Note: the PDK is modified. The flow below ran on ASAP7 with modified .lib files, in which the cells' delays, pin capacitances and power were randomly rescaled. The results are therefore not those of the original ASAP7. The other PDK files (.lef, .gds, wire RC) are unchanged.

===== config.mk =====
export PLATFORM = asap7
export DESIGN_NAME = fetch_stage_flat
export DESIGN_NICKNAME = d
export VERILOG_FILES = /design/src/rtl/fetch_pkg.sv /design/src/rtl/fetch_stage_if.sv /design/src/rtl/fetch_fifo.sv /design/src/rtl/fetch_stage.sv /design/src/flat_wrapper.sv
export SDC_FILE = /design/constraint.sdc
export NUM_CORES = 1
export LEC_CHECK = 0
export ABC_AREA = 0
export BUFFER_PORTS_ARGS = -buffer_cell BUFx3_ASAP7_75t_R
export CORE_MARGIN = 0.5
export CORE_UTILIZATION = 55
export CORNER = TC
export DETAILED_ROUTE_END_ITERATION = 10
export PLACE_DENSITY = 0.78
export SLEW_MARGIN = 20
export SYNTH_ARGS = -nofsm -noshare
export SYNTH_HDL_FRONTEND = slang
export SYNTH_HIERARCHICAL = 1
export SYNTH_MINIMUM_KEEP_SIZE = 0
export SYNTH_SLANG_ARGS = --single-unit
export TC_NLDM_LIB_FILES = /design/modified/asap7sc7p5t_AO_RVT_TT_nldm_211120.lib /design/modified/asap7sc7p5t_INVBUF_RVT_TT_nldm_220122.lib /design/modified/asap7sc7p5t_OA_RVT_TT_nldm_211120.lib /design/modified/asap7sc7p5t_SIMPLE_RVT_TT_nldm_211120.lib /design/modified/asap7sc7p5t_SEQ_RVT_TT_nldm_220123.lib

===== constraint.sdc =====
# times in ps, capacitances in fF
create_clock -name clk -period 710 [get_ports clk]
set_input_delay 35.5 -clock clk [delete_from_list [all_inputs] [get_ports clk]]
set_output_delay 35.5 -clock clk [all_outputs]
set_load 2 [all_outputs]

===== src/rtl/fetch_pkg.sv =====
// Shared types and constants for the LEGv8 instruction-fetch front end.
package fetch_pkg;

  localparam int unsigned INSTR_W = 32;
  localparam int unsigned OP_MSB  = 31;
  localparam int unsigned OP_LSB  = 21;
  localparam int unsigned PC_INC  = 4;
  localparam int unsigned PC_W    = 64;

  typedef enum logic [1:0] {
    IDLE  = 2'd0,
    REQ   = 2'd1,
    DRAIN = 2'd2
  } fetch_state_t;

  typedef struct packed {
    logic [PC_W-1:0]    pc;
    logic [INSTR_W-1:0] instr;
  } fetch_entry_t;

endpackage


===== src/rtl/fetch_stage_if.sv =====
// Instruction-memory req/ack bus between the fetch stage and instruction memory.
interface fetch_stage_if
  import fetch_pkg::*;
#(
  parameter int unsigned N = 64
);
  logic               imem_req;
  logic [N-1:0]       imem_addr;
  logic               imem_ack;
  logic [INSTR_W-1:0] imem_rdata;

  modport master (output imem_req, output imem_addr, input imem_ack, input imem_rdata);
  modport slave  (input imem_req, input imem_addr, output imem_ack, output imem_rdata);
endinterface


===== src/rtl/fetch_fifo.sv =====
// Small power-of-two instruction buffer; flush dominates push and pop.
module fetch_fifo
  import fetch_pkg::*;
#(
  parameter int unsigned DEPTH = 2
) (
  input  logic                     clk,
  input  logic                     rst_n,
  input  logic                     push_i,
  input  fetch_entry_t             push_data_i,
  input  logic                     pop_i,
  input  logic                     flush_i,
  output fetch_entry_t             head_o,
  output logic [$clog2(DEPTH):0]   count_o,
  output logic                     full_o,
  output logic                     empty_o
);
  localparam int unsigned AW = $clog2(DEPTH);
  localparam int unsigned CW = AW + 1;
  localparam logic [AW:0] FULL_C = CW'(DEPTH);

  fetch_entry_t    mem_q [DEPTH];
  logic [AW-1:0]   wr_ptr_q, wr_ptr_d, rd_ptr_q, rd_ptr_d;
  logic [AW:0]     count_q, count_d;
  logic            do_push, do_pop;

  assign full_o  = (count_q == FULL_C);
  assign empty_o = (count_q == '0);
  assign count_o = count_q;
  assign head_o  = mem_q[rd_ptr_q];

  assign do_push = push_i && !flush_i && !full_o;
  assign do_pop  = pop_i && !flush_i && !empty_o;

  always_comb begin
    wr_ptr_d = wr_ptr_q;
    rd_ptr_d = rd_ptr_q;
    count_d  = count_q;
    if (flush_i) begin
      wr_ptr_d = '0;
      rd_ptr_d = '0;
      count_d  = '0;
    end else begin
      if (do_push) wr_ptr_d = wr_ptr_q + AW'(1);
      if (do_pop)  rd_ptr_d = rd_ptr_q + AW'(1);
      case ({do_push, do_pop})
        2'b10:   count_d = count_q + CW'(1);
        2'b01:   count_d = count_q - CW'(1);
        default: count_d = count_q;
      endcase
    end
  end

  always_ff @(posedge clk or negedge rst_n) begin
    if (!rst_n) begin
      wr_ptr_q <= '0;
      rd_ptr_q <= '0;
      count_q  <= '0;
    end else begin
      wr_ptr_q <= wr_ptr_d;
      rd_ptr_q <= rd_ptr_d;
      count_q  <= count_d;
    end
  end

  // Storage needs no reset: the head is only visible while count is non-zero.
  always_ff @(posedge clk) begin
    if (do_push) mem_q[wr_ptr_q] <= push_data_i;
  end

endmodule


===== src/rtl/fetch_stage.sv =====
// LEGv8 fetch front end: sequential PC generation, one-outstanding imem handshake,
// buffered hand-off to decode with stall absorption and branch redirect.
module fetch_stage
  import fetch_pkg::*;
#(
  parameter int unsigned   N        = 64,
  parameter logic [N-1:0]  RESET_PC = '0,
  parameter int unsigned   DEPTH    = 2
) (
  input  logic               clk,
  input  logic               reset,
  fetch_stage_if.master      imem,
  input  logic               stall,
  input  logic               br_taken,
  input  logic [N-1:0]       br_target,
  output logic               if_valid,
  output logic [INSTR_W-1:0] if_instr,
  output logic [N-1:0]       if_pc,
  output logic [10:0]        op
);
  localparam int unsigned CW  = $clog2(DEPTH) + 1;
  localparam int unsigned CW1 = CW + 1;
  localparam logic [CW:0] DEPTH_C = CW1'(DEPTH);

  fetch_state_t  state_q, state_d;
  logic [N-1:0]  pc_q, pc_d, req_addr_q, req_addr_d;
  logic [N-1:0]  br_pc, pc_inc;
  logic [CW-1:0] count;
  logic [CW:0]   count_after;
  logic          fifo_full, fifo_empty;
  logic          ack_fire, push, pop;
  fetch_entry_t  push_entry, head;
  logic          unused_br_lsbs;

  assign unused_br_lsbs = ^br_target[1:0];
  assign br_pc   = {br_target[N-1:2], 2'b00};
  assign pc_inc  = pc_q + N'(PC_INC);

  // Data is only accepted in REQ; acks in IDLE or DRAIN are ignored or dropped.
  assign ack_fire = (state_q == REQ) && imem.imem_ack;
  assign push     = ack_fire && !br_taken;
  assign pop      = if_valid && !stall && !br_taken;
  assign count_after = {1'b0, count} + {{CW{1'b0}}, push} - {{CW{1'b0}}, pop};

  assign push_entry.pc    = PC_W'(req_addr_q);
  assign push_entry.instr = imem.imem_rdata;

  fetch_fifo #(
    .DEPTH (DEPTH)
  ) u_fifo (
    .clk         (clk),
    .rst_n       (reset),
    .push_i      (push),
    .push_data_i (push_entry),
    .pop_i       (pop),
    .flush_i     (br_taken),
    .head_o      (head),
    .count_o     (count),
    .full_o      (fifo_full),
    .empty_o     (fifo_empty)
  );

  always_comb begin
    state_d    = state_q;
    pc_d       = pc_q;
    req_addr_d = req_addr_q;
    case (state_q)
      IDLE: begin
        if (br_taken) begin
          pc_d       = br_pc;
          req_addr_d = br_pc;
          state_d    = REQ;
        end else if (!fifo_full) begin
          req_addr_d = pc_q;
          state_d    = REQ;
        end
      end
      REQ: begin
        if (br_taken) begin
          pc_d = br_pc;
          if (imem.imem_ack) req_addr_d = br_pc;
          else               state_d    = DRAIN;
        end else if (imem.imem_ack) begin
          pc_d = pc_inc;
          if (count_after < DEPTH_C) req_addr_d = pc_inc;
          else                       state_d    = IDLE;
        end
      end
      DRAIN: begin
        // The in-flight response belongs to a flushed path; wait it out, then restart.
        if (br_taken) pc_d = br_pc;
        if (imem.imem_ack) begin
          state_d    = REQ;
          req_addr_d = br_taken ? br_pc : pc_q;
        end
      end
      default: state_d = IDLE;
    endcase
  end

  always_ff @(posedge clk or negedge reset) begin
    if (!reset) begin
      state_q    <= IDLE;
      pc_q       <= RESET_PC;
      req_addr_q <= '0;
    end else begin
      state_q    <= state_d;
      pc_q       <= pc_d;
      req_addr_q <= req_addr_d;
    end
  end

  assign imem.imem_req  = (state_q != IDLE);
  assign imem.imem_addr = req_addr_q;

  assign if_valid = !fifo_empty;
  assign if_instr = if_valid ? head.instr : '0;
  assign if_pc    = if_valid ? head.pc[N-1:0] : '0;
  assign op       = if_valid ? head.instr[OP_MSB:OP_LSB] : '0;

endmodule


===== src/flat_wrapper.sv =====
// flat-port wrapper written by rule: the top's interface ports become plain ports
module fetch_stage_flat import fetch_pkg::*;
#(
  parameter int unsigned   N        = 64,
  parameter logic [N-1:0]  RESET_PC = '0,
  parameter int unsigned   DEPTH    = 2
)
  (clk, reset, stall, br_taken, br_target, if_valid, if_instr, if_pc, op, imem_imem_req, imem_imem_addr, imem_imem_ack, imem_imem_rdata);
  fetch_stage_if #(.N(N)) imem_i ();
  input  logic clk;
  input  logic reset;
  input  logic stall;
  input  logic br_taken;
  input  logic [N-1:0] br_target;
  output logic if_valid;
  output logic [INSTR_W-1:0] if_instr;
  output logic [N-1:0] if_pc;
  output logic [10:0] op;
  output wire logic [$bits(imem_i.imem_req)-1:0] imem_imem_req;
  output wire logic [$bits(imem_i.imem_addr)-1:0] imem_imem_addr;
  input wire logic [$bits(imem_i.imem_ack)-1:0] imem_imem_ack;
  input wire logic [$bits(imem_i.imem_rdata)-1:0] imem_imem_rdata;
  assign imem_imem_req = imem_i.imem_req;
  assign imem_imem_addr = imem_i.imem_addr;
  assign imem_i.imem_ack = imem_imem_ack;
  assign imem_i.imem_rdata = imem_imem_rdata;
  fetch_stage #(.N(N), .RESET_PC(RESET_PC), .DEPTH(DEPTH)) u_core (.clk(clk), .reset(reset), .imem(imem_i), .stall(stall), .br_taken(br_taken), .br_target(br_target), .if_valid(if_valid), .if_instr(if_instr), .if_pc(if_pc), .op(op));
endmodule

===== asap7_excerpts/config.mk =====
# Some lines of asap7/config.mk
# A value set with ?= is a default, which the design's own settings replace.
export DONT_USE_CELLS          = *x1p*_ASAP7* *xp*_ASAP7*
export DONT_USE_CELLS          += SDF* ICG*
export IO_PLACER_H             ?= M4
export IO_PLACER_V             ?= M5
export PLACE_DENSITY ?= 0.60
export MIN_ROUTING_LAYER       ?= M2
export MIN_CLK_ROUTING_LAYER   ?= M4
export MAX_ROUTING_LAYER       ?= M7

===== asap7_excerpts/tech.lef =====
# Some lines of asap7/lef/asap7_tech_1x_201209.lef
LAYER M1
  TYPE ROUTING ;
  DIRECTION VERTICAL ;
  PITCH 0.036 ;
  WIDTH 0.018 ;
END M1
LAYER M2
  TYPE ROUTING ;
  DIRECTION HORIZONTAL ;
  WIDTH 0.018 ;
  PITCH 0.045 0.036 ;
END M2
LAYER M3
  TYPE ROUTING ;
  DIRECTION VERTICAL ;
  PITCH 0.036 ;
  WIDTH 0.018 ;
END M3
LAYER M4
  TYPE ROUTING ;
  DIRECTION HORIZONTAL ;
  PITCH 0.048 ;
  WIDTH 0.024 ;
END M4
LAYER M5
  TYPE ROUTING ;
  DIRECTION VERTICAL ;
  PITCH 0.048 ;
  WIDTH 0.024 ;
END M5
LAYER M6
  TYPE ROUTING ;
  DIRECTION HORIZONTAL ;
  PITCH 0.064 ;
  WIDTH 0.032 ;
END M6
LAYER M7
  TYPE ROUTING ;
  DIRECTION VERTICAL ;
  PITCH 0.064 ;
  WIDTH 0.032 ;
  TYPE ROUTING ;
  DIRECTION VERTICAL ;
END M7
# Some lines of asap7/lef/asap7sc7p5t_28_R_1x_220121a.lef
SITE asap7sc7p5t
  CLASS CORE ;
  SIZE 0.054 BY 0.270 ;
END asap7sc7p5t

===== asap7_excerpts/setRC.tcl =====
# Some lines of asap7/setRC.tcl
# Resistance in kohm and capacitance in fF, per um of wire. Final timing uses extracted values instead.
set_layer_rc -layer M2 -resistance 4.62311E-02 -capacitance 1.84542E-01
set_layer_rc -layer M3 -resistance 3.63251E-02 -capacitance 1.53955E-01
set_layer_rc -layer M4 -resistance 2.03083E-02 -capacitance 1.89434E-01
set_layer_rc -layer M5 -resistance 1.93005E-02 -capacitance 1.71593E-01
set_layer_rc -layer M6 -resistance 1.18619E-02 -capacitance 1.76146E-01
set_layer_rc -layer M7 -resistance 1.25311E-02 -capacitance 1.47030E-01
set_wire_rc -signal -resistance 3.23151E-02 -capacitance 1.73323E-01
set_wire_rc -clock -resistance 5.13971E-02 -capacitance 1.44549E-01

===== asap7_excerpts/modified/cells.lib =====
/* modified .lib (not the original values) */
/* An excerpt, not the whole library; the values are the modified ones that the flow read. Cells:
   for some kinds of gate, the type with the most instances after synthesis of the first run. It
   also covers part of the worst setup path after layout of the first run. Delay tables are given
   for some arcs of that path, cut to the rows and columns near its slews and loads. Where several
   tables fit an arc's edges, the slowest sets its delay; tables that set no delay on this path are
   left out. The other tables are samples, cut to their first index points. Units and nominal
   conditions, the same in each file, are given once. Everything else is left out. */
/* /design/modified/asap7sc7p5t_AO_RVT_TT_nldm_211120.lib (modified) */
library (asap7sc7p5t_AO_RVT_TT_nldm_211120) {
  delay_model : table_lookup;
  capacitive_load_unit (1,ff);
  leakage_power_unit : "1pW";
  time_unit : "1ps";
  voltage_unit : "1V";
  input_threshold_pct_fall : 50;
  input_threshold_pct_rise : 50;
  nom_voltage : 0.7;
  output_threshold_pct_fall : 50;
  output_threshold_pct_rise : 50;
  slew_lower_threshold_pct_fall : 10;
  slew_lower_threshold_pct_rise : 10;
  slew_upper_threshold_pct_fall : 90;
  slew_upper_threshold_pct_rise : 90;
  lu_table_template (delay_template_7x7_x1) {
    variable_1 : input_net_transition;
    variable_2 : total_output_net_capacitance;
  }
  power_lut_template (power_template_7x7_x1) {
    variable_1 : input_transition_time;
    variable_2 : total_output_net_capacitance;
  }
  cell (AO21x1_ASAP7_75t_R) {
    area : 0.08748;
    leakage_power () {
      value : 97.0664;
    }
    pin (Y) {
      direction : output;
      function : "(A1 * A2) + (B)";
      internal_power () {
        related_pin : "B";
        when : "(!A1 * !A2)";
        rise_power (power_template_7x7_x1) {
          index_1 ("5, 10, 20");
          index_2 ("0.72, 1.44");
          values ( \
            "0.124319, 0.129305", \
            "0.119202, 0.123907", \
            "0.114188, 0.118153" \
          );
        }
      }
    }
    pin (A1) {
      direction : input;
      capacitance : 0.528224;
    }
    pin (A2) {
      direction : input;
      capacitance : 0.541519;
    }
    pin (B) {
      direction : input;
      capacitance : 0.5422;
    }
  }
  cell (AOI22x1_ASAP7_75t_R) {
    area : 0.1458;
    pin (Y) {
      direction : output;
      function : "(!A1 * !B1) + (!A1 * !B2) + (!A2 * !B1) + (!A2 * !B2)";
      timing () {
        related_pin : "B2";
        timing_sense : negative_unate;
        timing_type : combinational;
        when : "(!A1 * A2 * B1)";
        cell_rise (delay_template_7x7_x1) {
          index_1 ("20, 40");
          index_2 ("0.72, 1.44");
          values ( \
            "15.5595, 18.5007", \
            "19.1516, 22.6335" \
          );
        }
      }
    }
    pin (A1) {
      direction : input;
      capacitance : 1.01769;
    }
    pin (A2) {
      direction : input;
      capacitance : 1.1452;
    }
    pin (B1) {
      direction : input;
      capacitance : 0.928582;
    }
    pin (B2) {
      direction : input;
      capacitance : 1.06528;
    }
  }
}
/* /design/modified/asap7sc7p5t_INVBUF_RVT_TT_nldm_220122.lib (modified) */
library (asap7sc7p5t_INVBUF_RVT_TT_nldm_211120) {
  lu_table_template (delay_template_7x7_x1) {
    variable_1 : input_net_transition;
    variable_2 : total_output_net_capacitance;
  }
  cell (BUFx2_ASAP7_75t_R) {
    area : 0.0729;
    leakage_power () {
      value : 80.4913;
    }
    pin (Y) {
      direction : output;
      function : "A";
    }
    pin (A) {
      direction : input;
      capacitance : 0.550307;
    }
  }
  cell (BUFx3_ASAP7_75t_R) {
    area : 0.08748;
    pin (Y) {
      direction : output;
      function : "A";
      timing () {
        related_pin : "A";
        timing_sense : positive_unate;
        timing_type : combinational;
        cell_rise (delay_template_7x7_x1) {
          index_1 ("20, 40");
          index_2 ("23.04, 46.08");
          values ( \
            "40.6039, 65.3433", \
            "45.0187, 69.6399" \
          );
        }
      }
    }
    pin (A) {
      direction : input;
      capacitance : 0.648478;
    }
  }
  cell (INVx1_ASAP7_75t_R) {
    area : 0.04374;
    leakage_power () {
      value : 39.9039;
    }
    pin (Y) {
      direction : output;
      function : "!A";
      timing () {
        related_pin : "A";
        timing_sense : negative_unate;
        timing_type : combinational;
        cell_rise (delay_template_7x7_x1) {
          index_1 ("80, 160, 320");
          index_2 ("1.44, 2.88, 5.76");
          values ( \
            "24.4673, 33.7044, 47.2581", \
            "33.3251, 46.1631, 65.0506", \
            "45.2771, 62.8653, 89.4812" \
          );
        }
      }
    }
    pin (A) {
      direction : input;
      capacitance : 0.60133;
    }
  }
}
/* /design/modified/asap7sc7p5t_OA_RVT_TT_nldm_211120.lib (modified) */
library (asap7sc7p5t_OA_RVT_TT_nldm_211120) {
  lu_table_template (delay_template_7x7_x1) {
    variable_1 : input_net_transition;
    variable_2 : total_output_net_capacitance;
  }
  power_lut_template (power_template_7x7_x1) {
    variable_1 : input_transition_time;
    variable_2 : total_output_net_capacitance;
  }
  cell (OA21x2_ASAP7_75t_R) {
    area : 0.10206;
    leakage_power () {
      value : 92.4674;
    }
    pin (Y) {
      direction : output;
      function : "(A1 * B) + (A2 * B)";
      timing () {
        related_pin : "A1";
        timing_sense : positive_unate;
        timing_type : combinational;
        cell_rise (delay_template_7x7_x1) {
          index_1 ("5, 10");
          index_2 ("1.44, 2.88");
          values ( \
            "14.7244, 17.2989", \
            "15.7861, 18.3588" \
          );
        }
      }
      internal_power () {
        related_pin : "B";
        when : "(!A1 * A2)";
        rise_power (power_template_7x7_x1) {
          index_1 ("5, 10, 20");
          index_2 ("1.44, 2.88, 5.76");
          values ( \
            "0.16305, 0.17093, 0.178924", \
            "0.159574, 0.167216, 0.175415", \
            "0.155646, 0.159184, 0.168088" \
          );
        }
      }
    }
    pin (A1) {
      direction : input;
      capacitance : 0.560231;
    }
    pin (A2) {
      direction : input;
      capacitance : 0.59074;
    }
    pin (B) {
      direction : input;
      capacitance : 0.578381;
    }
  }
}
/* /design/modified/asap7sc7p5t_SIMPLE_RVT_TT_nldm_211120.lib (modified) */
library (asap7sc7p5t_SIMPLE_RVT_TT_nldm_211120) {
  lu_table_template (delay_template_7x7_x1) {
    variable_1 : input_net_transition;
    variable_2 : total_output_net_capacitance;
  }
  cell (AND2x2_ASAP7_75t_R) {
    area : 0.08748;
    leakage_power () {
      value : 118.331;
    }
    pin (Y) {
      direction : output;
      function : "(A * B)";
    }
    pin (A) {
      direction : input;
      capacitance : 0.454326;
    }
    pin (B) {
      direction : input;
      capacitance : 0.494743;
    }
  }
  cell (AND4x1_ASAP7_75t_R) {
    area : 0.10206;
    pin (Y) {
      direction : output;
      function : "(A * B * C * D)";
      timing () {
        related_pin : "A";
        timing_sense : positive_unate;
        timing_type : combinational;
        cell_rise (delay_template_7x7_x1) {
          index_1 ("20, 40, 80");
          index_2 ("5.76, 11.52");
          values ( \
            "40.6932, 58.2804", \
            "44.7205, 62.3302", \
            "50.5547, 68.3612" \
          );
        }
      }
    }
    pin (A) {
      direction : input;
      capacitance : 0.558943;
    }
    pin (B) {
      direction : input;
      capacitance : 0.51937;
    }
    pin (C) {
      direction : input;
      capacitance : 0.516346;
    }
    pin (D) {
      direction : input;
      capacitance : 0.533712;
    }
  }
  cell (NAND2x1_ASAP7_75t_R) {
    area : 0.08748;
    leakage_power () {
      value : 83.0243;
    }
    pin (Y) {
      direction : output;
      function : "(!A) + (!B)";
    }
    pin (A) {
      direction : input;
      capacitance : 1.13871;
    }
    pin (B) {
      direction : input;
      capacitance : 1.13888;
    }
  }
  cell (NAND2x2_ASAP7_75t_R) {
    area : 0.1458;
    pin (Y) {
      direction : output;
      function : "(!A) + (!B)";
      timing () {
        related_pin : "A";
        timing_sense : negative_unate;
        timing_type : combinational;
        cell_fall (delay_template_7x7_x1) {
          index_1 ("20, 40, 80, 160");
          index_2 ("11.52, 23.04, 46.08");
          values ( \
            "30.4873, 50.0076, 89.0553", \
            "36.1296, 55.8021, 94.8768", \
            "44.9152, 66.8664, 106.262", \
            "57.647, 84.2782, 128.045" \
          );
        }
      }
    }
    pin (A) {
      direction : input;
      capacitance : 2.21036;
    }
    pin (B) {
      direction : input;
      capacitance : 2.34545;
    }
  }
  cell (NOR2x1_ASAP7_75t_R) {
    area : 0.08748;
    leakage_power () {
      value : 44.3139;
    }
    pin (Y) {
      direction : output;
      function : "(!A * !B)";
      timing () {
        related_pin : "A";
        timing_sense : negative_unate;
        timing_type : combinational;
        cell_fall (delay_template_7x7_x1) {
          index_1 ("80, 160, 320");
          index_2 ("0.72, 1.44");
          values ( \
            "23.9967, 28.8203", \
            "32.4333, 39.0515", \
            "44.4149, 53.2837" \
          );
        }
      }
    }
    pin (A) {
      direction : input;
      capacitance : 1.22166;
    }
    pin (B) {
      direction : input;
      capacitance : 1.24096;
    }
  }
  cell (OR4x1_ASAP7_75t_R) {
    area : 0.10206;
    leakage_power () {
      value : 83.4973;
    }
    pin (Y) {
      direction : output;
      function : "(A) + (B) + (C) + (D)";
      timing () {
        related_pin : "A";
        timing_sense : positive_unate;
        timing_type : combinational;
        cell_rise (delay_template_7x7_x1) {
          index_1 ("5, 10, 20");
          index_2 ("0.72, 1.44");
          values ( \
            "9.17762, 11.2623", \
            "10.3302, 12.405", \
            "12.3123, 14.3883" \
          );
        }
      }
    }
    pin (A) {
      direction : input;
      capacitance : 0.739257;
    }
    pin (B) {
      direction : input;
      capacitance : 0.6843;
    }
    pin (C) {
      direction : input;
      capacitance : 0.679243;
    }
    pin (D) {
      direction : input;
      capacitance : 0.703368;
    }
  }
  cell (TIEHIx1_ASAP7_75t_R) {
    area : 0.04374;
    leakage_power () {
      value : 0.666393;
    }
    pin (H) {
      direction : output;
      function : "1";
    }
  }
  cell (XOR2x2_ASAP7_75t_R) {
    area : 0.16038;
    leakage_power () {
      value : 148.363;
    }
    pin (Y) {
      direction : output;
      function : "(A * !B) + (!A * B)";
      timing () {
        related_pin : "A";
        timing_sense : positive_unate;
        timing_type : combinational;
        when : "!B";
        cell_rise (delay_template_7x7_x1) {
          index_1 ("5, 10");
          index_2 ("1.44, 2.88, 5.76");
          values ( \
            "21.5015, 25.1481, 31.3977", \
            "22.6275, 26.2716, 32.5211" \
          );
        }
      }
    }
    pin (A) {
      direction : input;
      capacitance : 0.930045;
    }
    pin (B) {
      direction : input;
      capacitance : 0.981751;
    }
  }
}
/* /design/modified/asap7sc7p5t_SEQ_RVT_TT_nldm_220123.lib (modified) */
library (asap7sc7p5t_SEQ_RVT_TT_nldm_220123) {
  lu_table_template (delay_template_7x7) {
    variable_1 : input_net_transition;
    variable_2 : total_output_net_capacitance;
  }
  power_lut_template (passive_power_template_7x1) {
    variable_1 : input_transition_time;
  }
  cell (DFFASRHQNx1_ASAP7_75t_R) {
    area : 0.37908;
    pin (QN) {
      direction : output;
      function : "IQN";
      timing () {
        related_pin : "CLK";
        timing_sense : non_unate;
        timing_type : rising_edge;
        cell_fall (delay_template_7x7) {
          index_1 ("5, 10, 20");
          index_2 ("11.52, 23.04, 46.08");
          values ( \
            "81.808, 112.83, 172.897", \
            "83.1952, 114.214, 174.278", \
            "85.8872, 116.906, 176.972" \
          );
        }
      }
    }
    pin (CLK) {
      direction : input;
      capacitance : 0.606398;
    }
    pin (D) {
      direction : input;
      capacitance : 0.735799;
    }
    pin (RESETN) {
      direction : input;
      capacitance : 0.969125;
    }
    pin (SETN) {
      direction : input;
      capacitance : 1.41408;
    }
    ff (IQN,IQNN) {
      clear : "!SETN";
      clocked_on : "CLK";
      next_state : "!D";
      preset : "!RESETN";
    }
  }
  cell (DFFHQNx1_ASAP7_75t_R) {
    area : 0.2916;
    leakage_power () {
      value : 121.761;
    }
    pin (QN) {
      direction : output;
      function : "IQN";
    }
    pin (CLK) {
      direction : input;
      capacitance : 0.621904;
      internal_power () {
        when : "(!D * !QN)";
        fall_power (passive_power_template_7x1) {
          index_1 ("5, 10, 20");
          values ( \
            "0.608267, 0.604629, 0.598376" \
          );
        }
      }
    }
    pin (D) {
      direction : input;
      capacitance : 0.732057;
    }
    ff (IQN,IQNN) {
      clocked_on : "CLK";
      next_state : "!D";
    }
  }
}

(results with the modified .lib)
# Yosys cells after proc, flatten, opt, wreduce, memory -nomap -nowiden
# Memories as Yosys holds them, arrays and structs flattened.
# Cells that the tools add are included.
# W data, S select, Z words.
word_totals:
  ff_bits: 134
  latchBits: 0
  ramBits: 192
  romBits: 0
  in_bits: 101
  out_inout_bits: 173
  wordCells: 82
  mem_count: 1
memory_table:
  columns: ["memory", "depth", "word_bits", "read_ports", "rd_clocked_by_memory_dff", "wr", "line", "rtl"]
  rows:
  - ["u_core.u_fifo.mem_q", 2, 96, 1, 0, 1, "fetch_fifo.sv:22", "fetch_entry_t mem_q [DEPTH];"]
op_classes:
  add_sub_neg: 7
  n_mul: 0
  div: 0
  order_cmp: 1
  eq_ne: 12
  shift: 0
  muxes: 31
  bitwise_logic: 0
  n_reduce_logical: 24
ops:
  columns: ["operator", "n"]
  rows:
  - ["$mux W64", 11]
  - ["$pmux W64 S3", 1]
  - ["$pmux W64 S2", 1]
  - ["$add A64 B3 Y64 const B", 1]
  - ["$mux W32", 1]
  - ["$mux W2", 8]
  - ["$ne A3 B3 Y1 const B", 5]
  - ["$mux W11", 1]
  - ["$reduce_and A5 Y1", 2]
  - ["$logic_and A1 B1 Y1", 8]
  - ["$reduce_bool A2 Y1", 4]
  - ["$eq A2 B2 Y1 const B", 3]
  - ["$mux W1", 6]
  - ["$pmux W2 S3", 1]
  - ["$reduce_bool A3 Y1", 2]
  - ["$eq A2 B1 Y1 const B", 2]
  - ["$logic_not A1 Y1", 4]
  - ["$logic_not A2 Y1", 2]
  - ["$ne A2 B2 Y1 const B", 2]
  - ["$pmux W2 S2", 1]
  - ["$add A2 B1 Y3", 1]
  - ["$lt A3 B2 Y1 const B", 1]
  - ["$sub A3 B1 Y3", 1]
  - ["$add A1 B1 Y1 const B", 2]
  - ["other kinds (4)", 4]

# Longest topological paths before layout
# Gate-level depths: netlist of the first run.
logic_depth:
  depth_word: 10
  mapped_depth: 10
  mapped_depth_nobuf: 8

# Hierarchy
# Netlist of the first run, hierarchy kept.
modules_own_cells:
  columns: ["module", "instances", "cells_each", "area_per_inst_um2", "seq_area_each_um2"]
  rows:
  - ["fetch_stage", 1, 1079, 139.079, 49.280]
  - ["fetch_fifo", 1, 981, 126.802, 57.504]

# Worst setup path after synthesis of the first run
# OpenSTA, ideal clock, no wires.
synth_timing:
  kind: "reg-to-reg"
  startpoint: "register u_core.u_fifo.count_q[1] (netlist: u_core/u_fifo/count_o[1])"
  endpoint: "register u_core.req_addr_q[31] (netlist: u_core/imem.imem_addr[31])"
  setup_ps: 22.8
  arrival_ps: 278.9
  required_ps: 687.2
  setup_slack_ps: 408.3
  path_stages_with_launch: 11
  path_buffers: 2
  period_less_slack_ps: 301.7
  cell_sequence: "DFFASRHQNx1 -> INVx1 -> AND2x2 -> INVx1 -> OR3x1 -> AO32x1 -> BUFx2 -> NAND2x2 -> BUFx2 -> AOI21x1 -> AOI22x1"
synth_rtl:
  columns: ["element", "line", "rtl"]
  rows:
  - ["start, declared", "fetch_fifo.sv:24", "logic [AW:0] count_q, count_d;"]
  - ["start signal, assigned", "fetch_fifo.sv:62", "count_q <= count_d;"]
  - ["$eq A2 B2 Y1", "fetch_fifo.sv:27", "assign full_o = (count_q == FULL_C);"]
  - ["net u_core.fifo_full", "fetch_stage.sv:30", "logic fifo_full, fifo_empty;"]
  - ["$ne A3 B3 Y1 (no source line)", null, null]
  - ["$reduce_and A5 Y1 (no source line)", null, null]
  - ["end signal, assigned", "fetch_stage.sv:109", "req_addr_q <= req_addr_d;"]
  - ["end, declared", "fetch_stage.sv:26", "logic [N-1:0] pc_q, pc_d, req_addr_q, req_addr_d;"]
# The timed path passes the listed nets, and every way through them passes these cells.
# A chain may end at the register's enable or synchronous reset.

# Worst setup path after layout of the first run
layout_timing:
  startpoint: "register u_core.state_q[0]"
  endpoint: "register u_core.req_addr_q[58] (netlist: u_core/imem.imem_addr[58])"
layout_via:
  elab_chain_cells: 8
layout_rtl:
  columns: ["element", "line", "rtl"]
  rows:
  - ["start, declared", "fetch_stage.sv:25", "fetch_state_t state_q, state_d;"]
  - ["start signal, assigned", "fetch_stage.sv:107", "state_q <= state_d;"]
  - ["$eq A2 B1 Y1", "fetch_stage.sv:40, fetch_stage.sv:67", null]
  - ["$logic_and A1 B1 Y1", "fetch_stage.sv:40", "assign ack_fire = (state_q == REQ) && imem.imem_ack;"]
  - ["$logic_and A1 B1 Y1", "fetch_stage.sv:41", "assign push = ack_fire && !br_taken;"]
  - ["$add A2 B1 Y3", "fetch_stage.sv:43", "assign count_after = {1'b0, count} + {{CW{1'b0}}, push} - {{CW{1'b0}}, pop};"]
  - ["$sub A3 B1 Y3", "fetch_stage.sv:43", null]
  - ["$lt A3 B2 Y1", "fetch_stage.sv:85", "if (count_after < DEPTH_C) req_addr_d = pc_inc;"]
  - ["$ne A3 B3 Y1 (no source line)", null, null]
  - ["$reduce_and A5 Y1 (no source line)", null, null]
# Several ways; a longest one is shown, not always the timed one.

# Use of the excerpt's cells after synthesis of the first run
synth_cell_usage:
  columns: ["cell", "n", "total_area_um2"]
  rows:
  - ["AO21x1", 236, 20.645]
  - ["INVx1", 193, 8.442]
  - ["DFFHQNx1", 192, 55.987]
  - ["OA21x2", 180, 18.371]
  - ["BUFx2", 147, 10.716]
  - ["NAND2x1", 144, 12.597]
  - ["DFFASRHQNx1", 134, 50.797]
  - ["AND2x2", 133, 11.635]
  - ["NOR2x1", 55, 4.811]
  - ["OR4x1", 52, 5.307]
  - ["AOI22x1", 37, 5.395]
  - ["BUFx3", 23, 2.012]
  - ["XOR2x2", 10, 1.604]
  - ["NAND2x2", 3, 0.437]
  - ["AND4x1", 2, 0.204]
  - ["TIEHIx1", 2, 0.087]
  - ["types not in the excerpt (29)", 517, 56.833]
  - ["all cells", 2060, 265.881]

# Slew, load and delay along the final worst setup path of the first run
# With extracted wires. A load is pins plus wire; the timer also models wire resistance, so a delay can differ from the table's value at that load.
layout_launch:
  kind: "reg-to-reg"
  launch_clk_at_ps: 74.0
layout_path_arcs:
  columns: ["cell", "pins", "edge_in_out", "input_wire_delay_ps", "input_transition_ps", "load_fF", "cell_delay_ps", "t_out_ps"]
  rows:
  - ["DFFASRHQNx1", "CLK -> QN", "rise -> fall", 0.0, 15.7, 22.17, 110.5, 184.6]
  - ["INVx1", "A -> Y", "fall -> rise", 1.9, 139.9, 3.64, 47.5, 234.0]
  - ["AND4x1", "A -> Y", "rise -> rise", 0.2, 57.6, 8.25, 54.6, 288.8]
  - ["NAND2x2", "A -> Y", "rise -> fall", 0.6, 63.0, 28.02, 66.0, 355.4]
  - ["NAND2x2", "B -> Y", "fall -> rise", 6.9, 122.4, 1.53, 35.1, 397.5]
  - ["BUFx3", "A -> Y", "rise -> rise", 0.2, 37.6, 42.36, 52.4, 450.0]
  - ["NOR2x1", "A -> Y", "rise -> fall", 25.5, 138.4, 1.32, 35.2, 510.7]
  - ["AOI22x1", "B2 -> Y", "fall -> rise", 0.2, 36.7, 0.83, 19.1, 529.9]
layout_capture:
  arrival_ps: 530.0
  required_ps: 761.5
  setup_slack_ps: 231.5

(results with the modified .lib)
==> results.tsv, run 1 <==
stage	metric	value	unit
pwr	leakagePower	162.1	nW
timing	final.setup.tns	0	ps
routing	dr.pass1.iters	4	
worst_setup_path	r2r_slack	231	ps
yosys	ys_types	45	
worst_setup_path	rr_startpoint	u_core/state_q[0]	
finish	n_fill_cell	2535	
worst_setup_path	critPathMaxStageDelay	111	ps
timing	finalSetupViolCount	0	
yosys	synth-seq-cells	326	
clocking	h-tree-depth	1	
timing	tightest_slew	260.7	ps
yosys	syn_area	265.9	sq um
worst_setup_path	slowest_stage	DFFASRHQNx1	
clocking	cts_buffer_depth	3	
clocking	cts_setup_buffers	0	
placement	portBuffers	271	
finish	n_antenna_cell	0	
clocking	cts_tree	done	
timing	fmax	2.090	GHz
global_routing	grt_max_degree	193	
clocking	cts_resized	0	
finish	area_growth	13.66	%
global_routing	grt-ovfl-total	0	
finish	fin_cells	2578	
status	outcome	finished, final reports clean	
routing	drt_wl_total	6167	um
yosys	avgSynthCellArea	0.1291	sq um
finish	nNetsFinal	2503	
pwr	swShare	35.88	%
die	fp.dieH	22.99	um
clocking	clock-root-buffer	BUFx8	
die	core	479.5	sq um
timing	finalCritPeriodShare	67.40	%
worst_setup_path	cp-start-kind	flip-flop	
routing	drt-initial-drc-count	443	
worst_setup_path	worstPathBufferInverterCount	2	
worst_setup_path	cp-endpoint	u_core/imem.imem_addr[58]	
timing	slew_viol_final	0	
pwr	finalPower	3.112	mW
timing	fin_skew	9.234	ps
worst_setup_path	reg2reg_depth	7	
routing	m3_length	2978	um
die	initial_utilization	55.45	%
routing	drt-m2-wl	2364	um
job	drv_cap	0	
yosys	yosysSeqAreaShare	40.16	%
placement	place_inst	2450	
worst_setup_path	cp.arrival	530	ps
yosys	syn_inst	2060	
worst_hold_path	hold_class	primary input to flip-flop	
worst_setup_path	crit_top_cell	NAND2x2	
placement	gp_congestion	0.5696	
finish	layout_commonest_cell	BUFx3	
clocking	clkTransAtPathRegs	16	ps
finish	drive_above_1_share	35.31	%
worst_setup_path	path_depth	7	
routing	wire_per_inst	2.392	um
die	io_pins	274	
timing	fin_crit	478.5	ps
worst_setup_path	r2r-end	u_core/imem.imem_addr[58]	
routing	m4WireLength	692	um
yosys	synth_warnings	34	
timing	whs	3.481	ps
clocking	cts_sinks	326	
routing	ant_nets	0	
die	rows	81	
global_routing	grt_pass1_vias	17797	
pwr	p_sw	1.117	mW
routing	vias	20108	
die	dieArea	528.4	sq um
clocking	clk_latency	76	ps
timing	rsz0062_at_grt	false	
pwr	p_int	1.995	mW
routing	via_per_inst	7.800	
worst_setup_path	crit_type	flip-flop to flip-flop	
pwr	pwr-share-seq	40.5	%
worst_setup_path	required	761	ps
global_routing	grt_pass1_wl	9443	um
worst_setup_path	crit_fanout	40	
finish	final_cell_mix	281 x BUFx3, 236 x AO21x1, 193 x INVx1	
pwr	clkPwrFrac	16.2	%
routing	drt_drc_violations_left	0	
worst_setup_path	cpLargestDelayFamily	simple AND/OR/NAND/NOR gates	
die	die_x	22.99	um
global_routing	grt_usage	13.58	%
clocking	cts_buffers	20	
timing	max_slew_margin	18.53	%
worst_setup_path	path_cells	INVx1 -> AND4x1 -> NAND2x2 -> NAND2x2 -> BUFx3 -> NOR2x1 -> AOI22x1	
pwr	pwr-share-comb	43.4	%
timing	finalHoldViolCount	0	
worst_setup_path	endpoint_kind	flip-flop	
pwr	p_per_area	10300	mW/mm^2
placement	dp_hpwl	4065	um
pwr	peakVddDrop	6.364	mV
worst_setup_path	startpoint	u_core/state_q[0]	
-- power groups by stage --
stage / sequential (mW) / clock [mW] / combinational [mW]
after CTS: 1.26 / 0.504 / 1.35
after global routing: 1.27 / 0.519 / 1.41
final: 1.26 / 0.503 / 1.35
after floorplan: 1.20 / 0 / 1.17
after detailed placement: 1.27 / 0 / 1.33
after global placement: 1.27 / 0 / 1.31
-- worst register-to-register path, stage by stage, from the launching register on --
cell and delay, ps:
DFFASRHQNx1 111, INVx1 49, AND4x1 55, NAND2x2 67, NAND2x2 42, BUFx3 53, NOR2x1 61, AOI22x1 19
-- routing by layer --
layer	track usage, %	part of all wire (%)	vias to the layer above
M1	-	-	7514
M2	34.57	38	10902
M3	26.93	48	1501
M4	3.012	11	191
M5	2.091	2.1	0
M6	0	0	0
M7	0	0	-
-- sequential cells by signal, summed over array words and instances, names as in the netlist --
register	cells
u_core/u_fifo/rd_ptr_q	1
u_core/imem.imem_addr	64
u_core/u_fifo/mem_q	192
u_core/u_fifo/wr_ptr_q	1
u_core/u_fifo/count_o	2
u_core/state_q	2
u_core/pc_q	64
-- cell type report --
type	count	area (sq um)	area share, %
Timing Repair Buffer	380	32.69	10.82
Tap cell	162	4.724	1.563
Clock buffer	30	7.946	2.629
Sequential cell	326	106.8	35.34
Multi-Input combinational cell	1344	134.6	44.56
Inverter	196	8.646	2.861
Tie cell	134	5.861	1.939
Clock inverter	6	0.9040	0.2991
-- cells in the mapped netlist --
master	number	area share (%)
AO221x1	9	0.49
OAI21x1	31	1.4
DFFHQNx1	192	21
AO22x1	18	0.89
OAI22x1	1	0.055
TIEHIx1	2	0.033
XOR2x2	10	0.60
AO32x1	3	0.13
OA21x2	180	6.9
NAND3x1	4	0.24
NOR2x1	55	1.8
OR3x1	48	1.6
NAND2x2	3	0.16
BUFx4f	11	0.48
AND2x2	133	4.4
NAND2x1	144	4.7
AOI211x1	2	0.13
AOI21x1	127	5.6
INVx3	1	0.027
AOI221x1	2	0.15
AO21x1	236	7.8
DFFASRHQNx1	134	19
AO21x2	40	1.5
AND4x1	2	0.077
AOI22x1	37	2.0
AO211x2	1	0.088
BUFx2	147	4.0
NOR3x1	6	0.36
BUFx3	23	0.76
XNOR2x2	7	0.42
OA31x2	3	0.25
OR4x2	4	0.18
INVx1	193	3.2
OR3x2	1	0.038
OA211x2	13	0.57
AND3x1	117	3.8
OR4x1	52	2.0
OR2x2	30	0.99
OA22x2	5	0.27
AND2x4	1	0.055
AO31x2	3	0.26
OR5x1	16	0.70
INVx2	2	0.044
BUFx12f	1	0.099
BUFx6f	10	0.55
-- per-stage QoR --
stage	utilization, %	cell area (sq um)	setup WS (ps)
4_1_cts	62.94	301.8	244.1
3_3_place_gp	59.71	286.3	257.6
2_1_floorplan	-	271.7	408.3
3_5_place_dp	59.71	286.3	253.2
5_1_grt	63.03	302.2	217.8
6_report	63.03	302.2	231.5
-- worst min path at each step --
stage          cells after the start                        end  slack, ps                from
3_5_place_dp                       1             u_core/pc_q[1]         46      u_core/pc_q[1]
2_1_floorplan                      0   u_core/imem.imem_addr[0]         19               reset
5_1_grt                            3  u_core/imem.imem_addr[21]        0.1       br_target[21]
6_report                           4  u_core/u_fifo/mem_q[1][6]          3  imem_imem_rdata[6]
3_3_place_gp                       1             u_core/pc_q[0]         46      u_core/pc_q[0]
4_1_cts                            4  u_core/imem.imem_addr[19]       0.08       br_target[19]
-- logic make-up after synthesis --
logic type	share of synthesized area [%]
AOI/OAI and AO/OA	28.47
and+or+nand+nor	21.15
buffers and inverters	9.163
DFF	40.16
xor gates and xnor gates	1.025
other	0.03290
-- timing repair --
action / 4_1_cts / 5_1_grt
endpoints found under the hold margin: 134 / 0
setup endpoints to repair: 0 / 0
hold buffers: 91 / 0
No activity file was read; power rests on OpenSTA's default activity.
==> inputs of run 2 (changes only) <==
--- a/config.mk
+++ b/config.mk
@@ -5,13 +5,13 @@
 export SDC_FILE = /design/constraint.sdc
 export NUM_CORES = 1
 export LEC_CHECK = 0
-export ABC_AREA = 0
+export ABC_AREA = 1
 export BUFFER_PORTS_ARGS = -buffer_cell BUFx3_ASAP7_75t_R
 export CORE_MARGIN = 0.5
-export CORE_UTILIZATION = 55
+export CORE_UTILIZATION = 54
 export CORNER = TC
 export DETAILED_ROUTE_END_ITERATION = 10
-export PLACE_DENSITY = 0.78
+export PLACE_DENSITY = 0.79
 export SLEW_MARGIN = 20
 export SYNTH_ARGS = -nofsm -noshare
 export SYNTH_HDL_FRONTEND = slang
==> constraint.sdc (replaced) <==
# times in ps, capacitances in fF
create_clock -name clk -period 383 [get_ports clk]
set_input_delay 19.15 -clock clk [delete_from_list [all_inputs] [get_ports clk]]
set_output_delay 19.15 -clock clk [all_outputs]
set_load 2 [all_outputs]
(results with the modified .lib)
==> run 2 against run 1 <==
Register-to-register slack worse by 190 ps. Critical path type is now flip-flop to output pin. Synthesized area up 8.1%. Global-route usage up 0.53 points.
==> results.tsv, run 2 <==
stage	metric	value	unit
status	outcome	finished, final reports clean	
timing	finalCritPeriodShare	91.41	%
worst_hold_path	hold_path_end	u_core/pc_q[13]	
pwr	p_int	4.166	mW
finish	n_antenna_cell	0	
yosys	syn_area	287.4	sq um
finish	largest_reg_flops	192	
placement	dpl_cell_area	309.4	sq um
placement	gp_congestion	0.6072	
worst_setup_path	crit_fanout	68	
placement	dp_hpwl	4924	um
pwr	p_per_area	20220	mW/mm^2
routing	vias	22091	
yosys	avgSynthCellArea	0.1213	sq um
yosys	yosysTopAreaCell	DFFHQNx1	
routing	dr.pass1.iters	4	
routing	drt_drc_violations_left	0	
timing	whs	3.385	ps
global_routing	grt-ovfl-total	0	
die	core	527.9	sq um
placement	place_inst	2808	
timing	tightest_slew	233.6	ps
routing	wire_per_inst	2.294	um
yosys	yosysSeqAreaShare	37.16	%
yosys	yosysMostFrequentCell	INVx1	
global_routing	grt_usage	14.11	%
finish	fin_cells	3038	
die	rows	85	
job	drv_cap	0	
global_routing	grt_max_degree	96	
finish	final_cell_mix	353 x INVx1, 286 x BUFx3, 254 x OA21x2	
finish	area_growth	15.79	%
pwr	peakVddDrop	6.555	mV
clocking	cts_buffers	21	
pwr	finalPower	6.728	mW
timing	final.setup.tns	0	ps
worst_setup_path	reg2reg_depth	10	
worst_setup_path	cp.arrival	331	ps
finish	fin_area	332.8	sq um
routing	drt_wl_total	6968	um
routing	drt-initial-drc-count	371	
finish	top_register	u_core/u_fifo/mem_q	
finish	nNetsFinal	2956	
finish	layout_commonest_cell	INVx1	
die	fp.dieH	24.07	um
yosys	synth-seq-cells	326	
timing	rsz0062_at_grt	false	
clocking	clk_latency	75	ps
worst_setup_path	cp-start-kind	flip-flop	
worst_setup_path	r2r-end	u_core/u_fifo/mem_q[1][3]	
worst_setup_path	required	364	ps
pwr	p_sw	2.562	mW
die	die_x	24.07	um
routing	ant_nets	0	
die	io_pins	274	
yosys	synth_warnings	34	
die	initial_utilization	54.44	%
yosys	yosysTopAreaCellShare	19.48	%
clocking	cts_tree	done	
die	dieArea	579.3	sq um
worst_setup_path	rr_startpoint	u_core/state_q[0]	
timing	slew_viol_final	0	
timing	finalHoldViolCount	0	
clocking	clkTransAtPathRegs	17	ps
yosys	ys_types	44	
timing	max_slew_margin	26.99	%
worst_setup_path	r2r_slack	41	ps
yosys	synth-async-reset-ratio	41.10	%
yosys	synth_top_cells_by_count	355 x INVx1, 254 x OA21x2, 221 x OAI21x1	
pwr	pwr-share-comb	50.7	%
placement	portBuffers	271	
timing	fin_crit	350.1	ps
timing	finalSetupViolCount	0	
clocking	clock-root-buffer	BUFx8	
clocking	cts_buffer_depth	3	
yosys	synthTopCellsByArea	DFFHQNx1 19%, DFFASRHQNx1 18%, OA21x2 9.0%, OAI21x1 9.0%, AND2x2 6.3%	
pwr	swShare	38.08	%
global_routing	grt_pass1_vias	20145	
worst_setup_path	crit_type	flip-flop to output pin	
yosys	syn_inst	2370	
timing	fin_skew	8.352	ps
finish	drive_above_1_share	39.44	%
yosys	ys.flop_type	DFFHQNx1	
timing	fmax	2.856	GHz
pwr	clkPwrFrac	14.1	%
worst_hold_path	worstHoldPathCells	5	
clocking	h-tree-depth	1	
clocking	cts_sinks	326	
global_routing	grt_pass1_wl	10640	um
pwr	leakagePower	181.8	nW
routing	via_per_inst	7.272	
worst_setup_path	endpoint_kind	output pin	
worst_hold_path	hp-start	br_target[13]	
pwr	pwr-share-seq	35.2	%
worst_hold_path	hold_class	primary input to flip-flop	
[run 2: changes by cell type after synthesis, sizes merged, moves of 90 or more]
cell and delta:
AOI21 -114, INV +169, NOR2 +100, AND3 -90, OAI21 +190, OR3 +126, AO21 -144
[run 2: logic make-up after synthesis]
group,share of synthesized area (%)
XOR/XNOR,0.8472
other,0.03044
flip-flops,37.16
AND/OR/NAND/NOR,25.00
AO/OA/AOI/OAI,25.69
buffers and inverters,11.28
[run 2: area by class of cell]
class,count,area (sq um)
tie,134,5.861
fill,2732,195.2
inverter,365,16.23
sequential,326,106.8
clock buffer,31,8.034
timing repair buffer,496,41.63
tap,170,4.957
multi-input combinational,1511,148.1
clock inverter,5,1.166
[run 2: metal layers]
metal / global-route usage [%] / up-vias / wire, um
M7: 0 / - / 0
M6: 0 / 0 / 4
M5: 2.452 / 4 / 190
M4: 3.069 / 199 / 762
M3: 28.92 / 1568 / 3425
M2: 34.25 / 11894 / 2585
M1: - / 8426 / -
[run 2: worst max path at each step]
stage / from / endpoint / slack, ps
6_report: u_core/u_fifo/count_o[1] / if_pc[30] / 33
5_1_grt: u_core/u_fifo/count_o[1] / if_pc[30] / 16
4_1_cts: u_core/u_fifo/count_o[1] / if_pc[19] / 27
3_5_place_dp: u_core/u_fifo/count_o[1] / u_core/imem.imem_addr[24] / 77
3_3_place_gp: u_core/u_fifo/count_o[1] / u_core/imem.imem_addr[25] / 80
2_1_floorplan: u_core/state_q[0] / u_core/u_fifo/mem_q[1][32] / 124
[run 2: power by group through the flow]
stage / Clock (mW) / Combinational, mW / Sequential, mW
global placement: 0 / 3.26 / 2.39
CTS: 0.954 / 3.39 / 2.37
global route: 0.984 / 3.54 / 2.39
detailed placement: 0 / 3.30 / 2.39
floorplan: 0 / 2.78 / 2.32
finish: 0.950 / 3.41 / 2.37
[run 2: worst max-delay path: stages, from the launching register on]
cell and delay, ps:
DFFASRHQNx1 66, NAND2x1 29, INVx1 17, INVx3 27
BUFx6f 38, AND2x2 30, BUFx3 15
[run 2: stage by stage]
step / worst slack, ps / util [%]
2_1_floorplan: 124.5 / -
3_3_place_gp: 80.14 / 58.61
3_5_place_dp: 77.40 / 58.61
4_1_cts: 26.59 / 62.89
5_1_grt: 15.66 / 63.03
6_report: 32.91 / 63.03
[run 2: repair_timing]
action                                 CTS  global route
hold buffers                           184            10
resized for setup                        0             1
setup buffers                            0             0
endpoints found under the hold margin  224            16
setup endpoints to repair                0             3
==> inputs of run 3 (changes only) <==
--- a/config.mk
+++ b/config.mk
@@ -6,12 +6,12 @@
 export NUM_CORES = 1
 export LEC_CHECK = 0
 export ABC_AREA = 1
-export BUFFER_PORTS_ARGS = -buffer_cell BUFx3_ASAP7_75t_R
 export CORE_MARGIN = 0.5
-export CORE_UTILIZATION = 54
+export CORE_UTILIZATION = 55
 export CORNER = TC
 export DETAILED_ROUTE_END_ITERATION = 10
-export PLACE_DENSITY = 0.79
+export DONT_BUFFER_PORTS = 1
+export PLACE_DENSITY = 0.76
 export SLEW_MARGIN = 20
 export SYNTH_ARGS = -nofsm -noshare
 export SYNTH_HDL_FRONTEND = slang
(results with the modified .lib)
==> run 3 against run 2 <==
Via count fell by 2.9%. Register-to-register slack got worse by 2 ps. Critical endpoint is now u_core/imem.imem_addr[57]. Clock skew rose by 0.12 ps. Critical path type is now flip-flop to flip-flop. Total power fell by 5.6%. Largest cell class unchanged. Global-route usage rose by 0.16 points. Critical path depth rose by 5. Clock power fell by 5.9%.
==> results.tsv, run 3 (synthesis gave the netlist of run 2 again) <==
stage	metric	value	unit
worst_setup_path	crit_fanout	31	
routing	via_per_inst	7.523	
placement	dp_hpwl	4719	um
routing	dr.pass1.iters	4	
status	outcome	finished, final reports clean	
pwr	peakVddDrop	8.347	mV
timing	fin_skew	8.476	ps
worst_hold_path	hold_class	primary input to flip-flop	
finish	area_growth	9.401	%
die	dieArea	569.2	sq um
timing	finalSetupViolCount	0	
timing	finalCritPeriodShare	89.89	%
global_routing	grt_usage	14.28	%
finish	drive_above_1_share	35.22	%
clocking	hold_buffers	275	
finish	n_antenna_cell	0	
finish	final_cell_mix	354 x INVx1, 287 x BUFx2, 254 x OA21x2	
finish	nNetsFinal	2772	
finish	top_register	u_core/u_fifo/mem_q	
global_routing	grt_max_degree	99	
clocking	clk_latency	75	ps
worst_setup_path	cp-start-kind	flip-flop	
worst_setup_path	cp.arrival	398	ps
finish	fin_cells	2851	
worst_setup_path	endpoint_kind	flip-flop	
placement	portBuffers	0	
placement	place_inst	2532	
clocking	cts_sinks	326	
worst_setup_path	path_cells	NAND2x1 -> INVx1 -> OR3x1 -> BUFx2 -> INVx4 -> NAND2x2 -> NOR3x1 -> OAI21x1 -> AO21x2 -> BUFx10 -> OAI21x1	
worst_setup_path	critPathMaxStageDelay	66	ps
clocking	clock-root-buffer	BUFx8	
routing	drt_drc_violations_left	0	
pwr	finalPower	6.348	mW
timing	fmax	2.905	GHz
timing	slew_viol_final	0	
die	initial_utilization	55.61	%
placement	gp_congestion	0.6330	
die	rows	84	
worst_setup_path	required	437	ps
timing	tightest_slew	202.3	ps
worst_setup_path	crit_top_cell	OAI21x1	
routing	wire_per_inst	2.411	um
routing	drt-initial-drc-count	411	
finish	largest_reg_flops	192	
timing	fin_crit	344.3	ps
timing	finalHoldViolCount	0	
global_routing	grt_pass1_wl	10360	um
global_routing	grt_pass1_vias	19290	
timing	final.setup.tns	0	ps
routing	ant_nets	0	
finish	layout_commonest_cell	INVx1	
job	drv_cap	0	
clocking	cts_buffer_depth	3	
die	core	516.8	sq um
die	io_pins	274	
pwr	leakagePower	166.6	nW
die	fp.dieH	23.86	um
worst_setup_path	crit_type	flip-flop to flip-flop	
clocking	cts_tree	done	
timing	max_slew_margin	36.78	%
timing	rsz0062_at_grt	false	
die	die_x	23.86	um
clocking	cts_buffers	20	
pwr	p_per_area	20190	mW/mm^2
routing	drt_wl_total	6873	um
global_routing	grt-ovfl-total	0	
worst_setup_path	slowest_stage	DFFASRHQNx1	
routing	vias	21447	
clocking	h-tree-depth	1	
finish	n_fill_cell	2672	
clocking	cts_setup_buffers	0	
clocking	clkTransAtPathRegs	22	ps
-- run 3: stage by stage --
stage / util, % / worst slack, ps / cell area (sq um) / hold slack (ps)
2_1_floorplan: - / 124.5 / 293.2 / 2.220
3_3_place_gp: 55.20 / 68.36 / 285.3 / 19.33
3_5_place_dp: 55.20 / 63.35 / 285.3 / 18.47
4_1_cts: 60.62 / 53.58 / 313.3 / 0.002179
5_1_grt: 60.83 / 33.25 / 314.4 / 0.3264
6_report: 60.83 / 38.72 / 314.4 / 1.411
-- run 3: area by class of cell --
type | instances | area (sq um) | area share, %
tie cells | 134 | 5.861 | 1.864
well taps | 168 | 4.899 | 1.558
multi-input cells | 1511 | 148.1 | 47.11
flip-flops and latches | 326 | 106.8 | 33.96
clock inverters | 7 | 0.6124 | 0.1948
clock buffers | 27 | 7.232 | 2.300
repair buffers | 313 | 24.68 | 7.851
inverters | 365 | 16.21 | 5.157
-- run 3: final timing paths --
| kind | from | to | slack [ps] | cells after the start |
|---|---|---|---|---|
| worst max-delay path | u_core/u_fifo/count_o[1] | u_core/imem.imem_addr[57] | 39 | 11 |
| worst min-delay path | imem_imem_rdata[14] | u_core/u_fifo/mem_q[1][14] | 1 | 5 |
| worst max register to register | u_core/u_fifo/count_o[1] | u_core/imem.imem_addr[57] | 39 | 11 |
| worst min register to register | u_core/u_fifo/wr_ptr_q | u_core/u_fifo/wr_ptr_q | 49 | 1 |
| max in group asynchronous | reset | u_core/pc_q[18] | 265 | 7 |
| min in group asynchronous | reset | u_core/imem.imem_addr[7] | 12 | 6 |
-- run 3: metal layers --
layer	vias to the layer above	wire length (um)	global-route usage [%]
M4	212	895	3.833
M3	1656	3292	28.74
M1	8059	-	-
M7	-	0	0
M5	0	215	2.599
M6	0	0	0
M2	11520	2469	34.53
-- run 3: critical path, delay by kind of cell (launching register included) --
kind	cells	cell delay, ps
and+or+nand+nor	4	78
buffers and inverters	4	80
DFF	1	66
AOI/OAI and AO/OA	3	80
-- run 3: power breakdown --
part	total, mW	switching [mW]	internal [mW]
Sequential	2.36	0.405	1.96
Combinational	3.09	1.66	1.43
Clock	0.894	0.431	0.462
Total	6.35	2.50	3.85
